**src/rtl/flopr_pipe.sv**
```systemverilog
// flopr_pipe: DEPTH-stage valid/ready register pipeline with synchronous flush.
//
// Each stage holds a data word and a valid bit. Readiness ripples back
// combinationally from the output, so a full pipeline still moves one word per
// cycle when the consumer is ready, and no bubbles are inserted.
//
// Parameters
//   WIDTH     data width in bits (>= 1)
//   DEPTH     number of register stages (>= 1)
//   RESET_VAL value loaded into every stage's data register on reset
//
// Ports
//   clk_in    clock, rising edge
//   rst_in    asynchronous active-high reset
//   flush     synchronous clear of every stage valid bit; blocks input
//   d         upstream data
//   in_valid  upstream offers d
//   in_ready  pipeline accepts d this cycle (combinational)
//   q         data of the last stage (registered)
//   out_valid valid bit of the last stage (registered)
//   out_ready downstream accepts q
//   count     number of stages holding valid data (registered)

module flopr_pipe #(
  parameter int unsigned         WIDTH     = 32,
  parameter int unsigned         DEPTH     = 3,
  parameter logic [WIDTH-1:0]    RESET_VAL = '0
) (
  input  logic                       clk_in,
  input  logic                       rst_in,
  input  logic                       flush,
  input  logic [WIDTH-1:0]           d,
  input  logic                       in_valid,
  output logic                       in_ready,
  output logic [WIDTH-1:0]           q,
  output logic                       out_valid,
  input  logic                       out_ready,
  output logic [$clog2(DEPTH+1)-1:0] count
);

  localparam int unsigned CW = $clog2(DEPTH + 1);

  logic [WIDTH-1:0] r_data [DEPTH];
  logic [WIDTH-1:0] w_din  [DEPTH];
  logic [DEPTH-1:0] r_valid;
  logic [DEPTH-1:0] w_valid_nxt;
  logic [DEPTH-1:0] w_rdy;
  logic [DEPTH-1:0] w_vin;
  logic [CW-1:0]    r_count;
  logic [CW-1:0]    w_count_nxt;

  // Stage i is ready unless it and every stage after it are valid while the
  // consumer stalls. Computed as a running AND from the tail so the ready
  // vector never feeds back into itself.
  always_comb begin : p_ready
    logic w_all_valid;
    w_all_valid = 1'b1;
    w_rdy       = '0;
    for (int i = int'(DEPTH) - 1; i >= 0; i--) begin
      w_all_valid = w_all_valid & r_valid[i];
      w_rdy[i]    = ~w_all_valid | out_ready;
    end
  end

  // Per-stage upstream source and data registers.
  for (genvar g = 0; g < DEPTH; g++) begin : g_stage
    if (g == 0) begin : g_head
      assign w_vin[g] = in_valid;
      assign w_din[g] = d;
    end else begin : g_body
      assign w_vin[g] = r_valid[g-1];
      assign w_din[g] = r_data[g-1];
    end

    // Data only moves with a valid word; bubbles leave the old data in place.
    always_ff @(posedge clk_in or posedge rst_in) begin
      if (rst_in) begin
        r_data[g] <= RESET_VAL;
      end else if (w_rdy[g] && !flush && w_vin[g]) begin
        r_data[g] <= w_din[g];
      end
    end
  end

  // Next valid bits and their population count, so count lands on the same
  // edge as the valid bits it describes.
  always_comb begin
    w_valid_nxt = r_valid;
    w_count_nxt = '0;
    for (int i = 0; i < int'(DEPTH); i++) begin
      if (flush) begin
        w_valid_nxt[i] = 1'b0;
      end else if (w_rdy[i]) begin
        w_valid_nxt[i] = w_vin[i];
      end
    end
    for (int i = 0; i < int'(DEPTH); i++) begin
      w_count_nxt = w_count_nxt + CW'(w_valid_nxt[i]);
    end
  end

  always_ff @(posedge clk_in or posedge rst_in) begin
    if (rst_in) begin
      r_valid <= '0;
      r_count <= '0;
    end else begin
      r_valid <= w_valid_nxt;
      r_count <= w_count_nxt;
    end
  end

  assign in_ready  = w_rdy[0] & ~flush;
  assign q         = r_data[DEPTH-1];
  assign out_valid = r_valid[DEPTH-1];
  assign count     = r_count;

endmodule

```
**config.mk**
```make
export PLATFORM = ihp-sg13g2
export DESIGN_NAME = flopr_pipe
export DESIGN_NICKNAME = d
export VERILOG_FILES = /design/src/rtl/flopr_pipe.sv
export SDC_FILE = /design/constraint.sdc
export NUM_CORES = 1
export LEC_CHECK = 0
export BUFFER_PORTS_ARGS = -buffer_cell sg13g2_buf_2
export CORE_MARGIN = 17
export CORE_UTILIZATION = 59
export DETAILED_ROUTE_END_ITERATION = 8
export HOLD_SLACK_MARGIN = 0.12
export PLACE_DENSITY = 0.95
export RECOVER_POWER = 100
export SLEW_MARGIN = 40
export SYNTH_ARGS = -nofsm -noshare
export SYNTH_HDL_FRONTEND = slang
export SYNTH_SLANG_ARGS = --single-unit
```
**constraint.sdc**
```tcl
create_clock -name clk_in -period 7.2 [get_ports clk_in]
set_input_delay 1.08 -clock clk_in [delete_from_list [all_inputs] [get_ports clk_in]]
set_output_delay 1.08 -clock clk_in [all_outputs]
set_load 0.01 [all_outputs]
```
* After elaboration in Yosys (flattened, before gate mapping)
Index checks and enable logic that the tools add are counted.
Storage, ports and cells: register bits 101, latch bits 0, memory bits (writable) 0, ROM bits 0, bits of input ports 37, output and inout port bits 36, logic and storage cells 30, memories 0
Cells by class: add/subtract/negate cells 2, $mul 0, div/mod/pow operators 0, magnitude comparators 0, equality and inequality tests 0, shift-type cells 0, muxes and demuxes 6, bitwise operators 10, reduce and logical (&&, ||, !) cells 7
Operators by type and width (number):
- $logic_and 1x1->1 | 6
- $mux 1 | 6
- $not 1->1 | 4
- $and 1x1->1 | 3
- $or 1x1->1 | 3
- $add 1x1->2 | 1
- $add 2x1->2 | 1
- $logic_not 1->1 | 1

* Logic depth before layout (Yosys ltp)
Gate-level depths: netlist of run 1.
depth after elaboration 8, depth in mapped cells 6, mapped depth without buffers 4

* Worst setup path before layout of run 1
Ideal clock, no wire load.
path type input port to output port, from in out_ready, to out in_ready, arrival 1273 ps, required time 6120 ps, path slack 4847 ps, stages 2, path buffers 0, cell sequence nor2b_2 > a21oi_2
Between the ends: word-level cells in the longest chain between the ends 2
RTL lines:
- from (decl) | RTL line 37 | input logic out_ready,
- $or 1x1->1 | RTL line 61 | w_rdy[i] = ~w_all_valid | out_ready;
- $and 1x1->1 | RTL line 112 | assign in_ready = w_rdy[0] & ~flush;
- to (decl) | RTL line 34 | output logic in_ready,
Every way passes these cells.

* Worst setup path in the final report of run 1
Same ends and word-level chain as after synthesis.

==> flow_summary_export.csv, run 1 <==
group,metric,value,unit
floorplan,core_area,12300,um^2
timing,finalHoldWorstSlack,0.316,ns
placed_design,routabilityCongestion,0.511,
status,status,"finished, violations left",
placed_design,portBuffers,72,
routing,drc_errors,0,
yosys,synth_area,7460,um^2
floorplan,fp-row-count,29,
min_path,holdPathEnd,"q[13]",
routing,vias_per_cell,6.03,
final_layout,area_delta_synth_final,9.54,%
floorplan,die_y,146,um
final_layout,n_antenna_cell,0,
clock_tree,cts_made_buffers,17,
clock_tree,cts.sinks,101,
yosys,yosysWarnings,1,
yosys,ys_seq_area_frac,0.663,
global_route,gr-total-overflow,0,
clock_tree,clk_path_buf_depth,2,
timing,layout_setup_ws,4.51,ns
placed_design,pre_cts_ws,4.65,ns
routing,dr_total_vias,2112,
final_layout,drive_above_1_share,0.157,
timing,finalHoldViolCount,0,
clock_tree,cts-root-buf,"buf_4",
final_layout,mostFrequentLayoutCell,"dfrbpq_1",
setup_path,crit_fanout,5,
final_layout,nFillCells,548,
placed_design,dp_cells,322,
setup_path,critical_path_class,"input port to primary output",
min_path,whs_path_depth,1,
timing,drv_fanout,1,
yosys,syn_avg_cell_area,28.1,um^2
clock_tree,clk_latency,0.33,ns
timing,tightest_slew,0.408,ns
clock_tree,h-tree-depth,4,
placed_design,dp_hpwl,8240,um
timing,rsz0062_at_grt,"no",
final_layout,multi_input_area,1960,um^2
timing,finalClockSkew,0.00154,ns
routing,drt_pre_antenna_iters,4,
min_path,hold_start,"r_data[45]",
setup_path,r2r-start,"r_valid[2]",
status,violations,"max-fanout violations",
clock_tree,cts_setup_buffers,0,
yosys,synth_seq_cells,101,
global_route,gr-usage-all-layers,0.0693,
clock_tree,ctsHoldBuffers,0,
yosys,synthCells,265,
yosys,synthDistinctLibCells,22,
global_route,grt_pass1_wl,16400,um
global_route,grt_max_degree,17,
clock_tree,cts.clk_slew.worst_paths,0.04,ns
yosys,syn-num-nets,302,
final_layout,layout_common_cells,"dfrbpq_1, mux2_1, buf_1",
floorplan,start_util,0.608,
final_layout,final_cells,350,
min_path,hp-class,"flop to flop",
final_layout,seqCellArea,4950,um^2
global_route,antenna_found_initial,0,
pwr,power_leakage,315,nW
routing,routed_wl,10600,um
pwr,power_density,182,nW/um^2
routing,routedWlPerCell,30.2,um
routing,drt_first_iter_violations,78,
timing,fin_crit_sh,0.374,
floorplan,dieWidth,146,um
routing,antenna_left,0,
floorplan,die_area,21400,um^2
final_layout,finalNetCount,378,
final_layout,final_area,8170,um^2
setup_path,r2r_slack,5.61,ns
global_route,grt_pass1_vias,2339,
timing,slew_violations,0,
setup_path,r2r_end,"r_data[75]",
timing,finalSetupTns,0,ns
setup_path,cp.required,6.12,ns
clock_tree,cts_resized,0,
floorplan,ioPinCount,73,
timing,timing.fmax,372,MHz
setup_path,rr_worst_depth,6,
timing,final-setup-viol-count,0,
setup_path,end_kind,"primary output",
timing,period_minus_slack,2.69,ns
pwr,irDropWorstVdd,2.44,mV
floorplan,taps,0,
placed_design,dpl_cell_area,7800,um^2
job,maxCapViolCount,0,
clock_tree,cts_tree,"done",
setup_path,cp.arrival,1.61,ns
timing,max_slew_margin,0.837,
setup_path,crit_path_start_kind,"input port",
-- power by group --
part	internal, mW	total, mW	switching (mW)
clock network	0.172	0.302	0.130
logic	0.104	0.176	0.0715
registers	0.955	1.01	0.0517
-- sequential cells by signal, summed over array words and instances, names as in the netlist --
signal   count
r_data      64
q           32
r_valid      3
count        2
-- stage by stage --
stage	util	total power, mW
3_3_place_gp	0.636	1.20
3_5_place_dp	0.636	1.21
5_1_grt	0.666	1.54
6_report	0.666	1.48
4_1_cts	0.673	1.52
2_1_floorplan	-	1.14
-- Yosys cell counts --
| master | instances | share of area |
|---|---|---|
| nand2_1 | 1 | 0.00097 |
| buf_2 | 1 | 0.0012 |
| xnor2_1 | 1 | 0.0019 |
| mux2_2 | 2 | 0.0054 |
| nor2b_2 | 1 | 0.0017 |
| nor3_1 | 2 | 0.0024 |
| inv_1 | 4 | 0.0029 |
| buf_8 | 4 | 0.013 |
| buf_4 | 3 | 0.0058 |
| nand2_2 | 2 | 0.0029 |
| dfrbpq_1 | 101 | 0.66 |
| a221oi_1 | 1 | 0.0019 |
| mux2_1 | 95 | 0.23 |
| nand3b_1 | 2 | 0.0034 |
| buf_1 | 32 | 0.031 |
| buf_16 | 3 | 0.018 |
| a21oi_2 | 1 | 0.0019 |
| a21oi_1 | 3 | 0.0036 |
| and2_2 | 1 | 0.0015 |
| a21o_1 | 1 | 0.0017 |
| nand2b_1 | 1 | 0.0012 |
| nor2_1 | 3 | 0.0029 |
-- worst max-delay path, stage by stage --
cell	delay (ns)
buf_1	0.06
nor2b_1	0.20
a21oi_1	0.15
buf_1	0.12
-- routing by layer --
metal / wire [um] / GRT usage / vias up
Metal1: - / - / 1132
Metal2: 5970 / 0.183 / 967
Metal3: 4520 / 0.103 / 13
Metal4: 66 / 0 / 0
Metal5: 0 / 0 / -
-- cell type report --
type	count	share of cell area
Clock buffer	17	0.0480
Clock inverter	11	0.00733
Inverter	4	0.00266
Multi-Input combinational cell	117	0.240
Sequential cell	101	0.606
Timing Repair Buffer	100	0.0964
-- worst max path at each step --
stage                     startpoint       end  slack [ns]
after floorplan               rst_in  count[0]        4.17
after global placement     out_ready  in_ready        4.69
after detailed placement   out_ready  in_ready        4.65
after CTS                  out_ready  in_ready        4.65
after global routing       out_ready  in_ready        4.47
final                      out_ready  in_ready        4.51
-- logic make-up after synthesis --
| family | synth area share |
|---|---|
| XOR/XNOR | 0.00195 |
| buffers and inverters | 0.0720 |
| AO/OA/AOI/OAI | 0.00924 |
| flip-flops | 0.663 |
| AND/OR/NAND/NOR | 0.0170 |
| multiplexers | 0.236 |
Note: power is estimated with default switching activity, not from simulation.
==> run 2: changes to the inputs <==
- ABC_AREA: unset -> 1
- CORE_UTILIZATION: 59 -> 50
- PLACE_DENSITY: 0.95 -> 0.86
- clock period: 7.2 -> 2.3 ns (I/O delays scaled with it)
==> flow_summary_export.csv, run 2 <==
group,metric,value,unit
setup_path,crit_path_start_kind,"flop",
status,violations,"max-fanout violations",
yosys,synth_top_area_cell,"dfrbpq_1",
yosys,synthCells,393,
yosys,syn_avg_cell_area,19.8,um^2
placed_design,routabilityCongestion,0.472,
setup_path,cp.arrival,1.89,ns
yosys,synthMuxAreaShare,0.0699,
global_route,antenna_found_initial,0,
yosys,synthFlopType,"dfrbpq_1",
yosys,synth-simple-area-share,0.0958,
timing,finalSetupTns,0,ns
yosys,synth.area.top_cells,"dfrbpq_1, mux2_1, o21ai_1",
global_route,gr-usage-all-layers,0.0632,
min_path,hp-class,"input port to flop",
pwr,seqPwrFrac,0.679,
timing,slew_violations,0,
timing,finalClockSkew,0.00224,ns
global_route,grt_max_degree,17,
yosys,yosysTopAreaCellShare,0.636,
floorplan,start_util,0.517,
timing,final-setup-viol-count,0,
timing,max_slew_margin,0.796,
final_layout,finalNetCount,515,
floorplan,ioPinCount,73,
final_layout,layout_common_cells,"dfrbpq_1, buf_1, inv_1",
timing,finalHoldViolCount,0,
final_layout,top_register,"r_data",
placed_design,dp_hpwl,8810,um
clock_tree,cts_made_buffers,17,
clock_tree,h-tree-depth,4,
floorplan,die_y,159,um
final_layout,largest_reg_flops,64,
timing,tightest_slew,0.511,ns
pwr,power_density,514,nW/um^2
yosys,syn-num-nets,430,
yosys,synth_compound_area_frac,0.0804,
yosys,synthDistinctLibCells,19,
global_route,grt_pass1_wl,18200,um
yosys,synthXorXnorAreaFrac,0,
final_layout,mostFrequentLayoutCell,"dfrbpq_1",
global_route,grt_pass1_vias,2765,
yosys,ys_seq_area_frac,0.636,
clock_tree,cts_tree,"done",
yosys,yosysWarnings,1,
pwr,irDropWorstVdd,4.07,mV
routing,routed_wl,11100,um
yosys,synth_comb_area_leader,"buffers and inverters",
timing,finalHoldWorstSlack,0.158,ns
pwr,combPwrFrac,0.105,
setup_path,critical_path_class,"flop to flop",
pwr,power_leakage,465,nW
pwr,clkPwrFrac,0.217,
routing,routedWlPerCell,22.7,um
floorplan,dieWidth,159,um
routing,dr_wl_metal3,4390,um
pwr,p_int,3.60,mW
floorplan,fp-row-count,32,
timing,drv_fanout,1,
timing,timing.fmax,596,MHz
yosys,yosys.cell_count.top_type,"dfrbpq_1",
setup_path,crit_fanout,8,
routing,metal4_length,188,um
pwr,netSwitchingFraction,0.174,
global_route,gr-total-overflow,0,
routing,wl_metal2,6490,um
routing,drc_errors,0,
clock_tree,clk_latency,0.34,ns
clock_tree,cts_setup_buffers,0,
clock_tree,cts.clk_slew.worst_paths,0.04,ns
yosys,synth_seq_cells,101,
timing,fin_crit_sh,0.730,
final_layout,n_antenna_cell,0,
routing,vias_per_cell,5.44,
floorplan,core_area,15000,um^2
status,status,"finished, violations left",
final_layout,area_delta_synth_final,8.93,%
routing,dr_total_vias,2649,
setup_path,cp.required,2.51,ns
floorplan,die_area,25200,um^2
routing,drt_first_iter_violations,98,
clock_tree,cts.sinks,101,
timing,period_minus_slack,1.68,ns
final_layout,drive_above_1_share,0.136,
timing,rsz0062_at_grt,"no",
pwr,switching_power,0.758,mW
clock_tree,ctsHoldBuffers,0,
placed_design,portBuffers,72,
yosys,yosys-top-cells-count,"dfrbpq_1, inv_1, o21ai_1",
floorplan,taps,0,
routing,antenna_left,0,
clock_tree,clk_path_buf_depth,2,
routing,drt_pre_antenna_iters,4,
clock_tree,cts_resized,0,
setup_path,end_kind,"flop",
final_layout,nFillCells,780,
clock_tree,cts-root-buf,"buf_4",
yosys,synth_area,7780,um^2
job,maxCapViolCount,0,
run 2: power groups by stage:
stage                     clock network, mW  registers [mW]  logic, mW
after floorplan                           0            2.96      0.374
after global placement                    0            2.98      0.482
final                                 0.944            2.96      0.457
after global routing                   1.03            2.99      0.513
after CTS                             0.968            2.97      0.508
after detailed placement                  0            2.99      0.504
run 2: path summary, 6_finish.rpt:
| kind | end | cells past startpoint | start | slack [ns] |
|---|---|---|---|---|
| worst max-delay path | r_data[41] | 7 | r_valid[2] | 0.62 |
| worst min-delay path | r_valid[0] | 2 | flush | 0.16 |
| worst max register to register | r_data[41] | 7 | r_valid[2] | 0.62 |
| worst min register to register | r_data[69] | 2 | r_data[69] | 0.29 |
| max in group asynchronous | r_data[67] | 5 | rst_in | 1.27 |
| min in group asynchronous | r_data[54] | 2 | rst_in | 0.36 |
run 2: layer usage:
metal   global-route usage  up-vias  part of all wire
Metal5                   0        -                 0
Metal4                   0        0             0.017
Metal3              0.0877       42              0.40
Metal2               0.176     1138              0.59
Metal1                   -     1469                 -
run 2: worst max-delay path, cell delays in order (launching register included):
cell and delay (ns):
dfrbpq_1 0.20, nand2_1 0.10, o21ai_1 0.43, buf_1 0.28
dlygate4sd2_1 0.26, buf_1 0.16, nor2_1 0.06, a21oi_1 0.07
run 2: area by class of cell:
cell class | instances | area, um^2 | share of cell area
inverter | 57 | 312 | 0.0368
clock inverter | 11 | 59.9 | 0.00706
sequential | 101 | 4950 | 0.584
timing repair buffer | 116 | 914 | 0.108
multi-input combinational | 185 | 1850 | 0.218
clock buffer | 17 | 392 | 0.0462
run 2: logic make-up (layout without fill, tap and decap cells):
kind of cell / count (synthesis) / count (layout)
compound gates: 69 / 69
simple gates: 86 / 86
mux: 30 / 30
flops: 101 / 101
buf+inv: 107 / 201
run 2: through the flow:
stage          area [um^2]  setup slack, ns   util  total power [mW]  cells
3_5_place_dp          8170            0.595  0.544              3.50    459
5_1_grt               8480            0.443  0.564              4.53    487
6_report              8480            0.621  0.564              4.36    487
2_1_floorplan         7780          0.00875      -              3.33    393
4_1_cts               8630            0.800  0.574              4.45    487
3_3_place_gp          8160            0.703  0.543              3.46    457
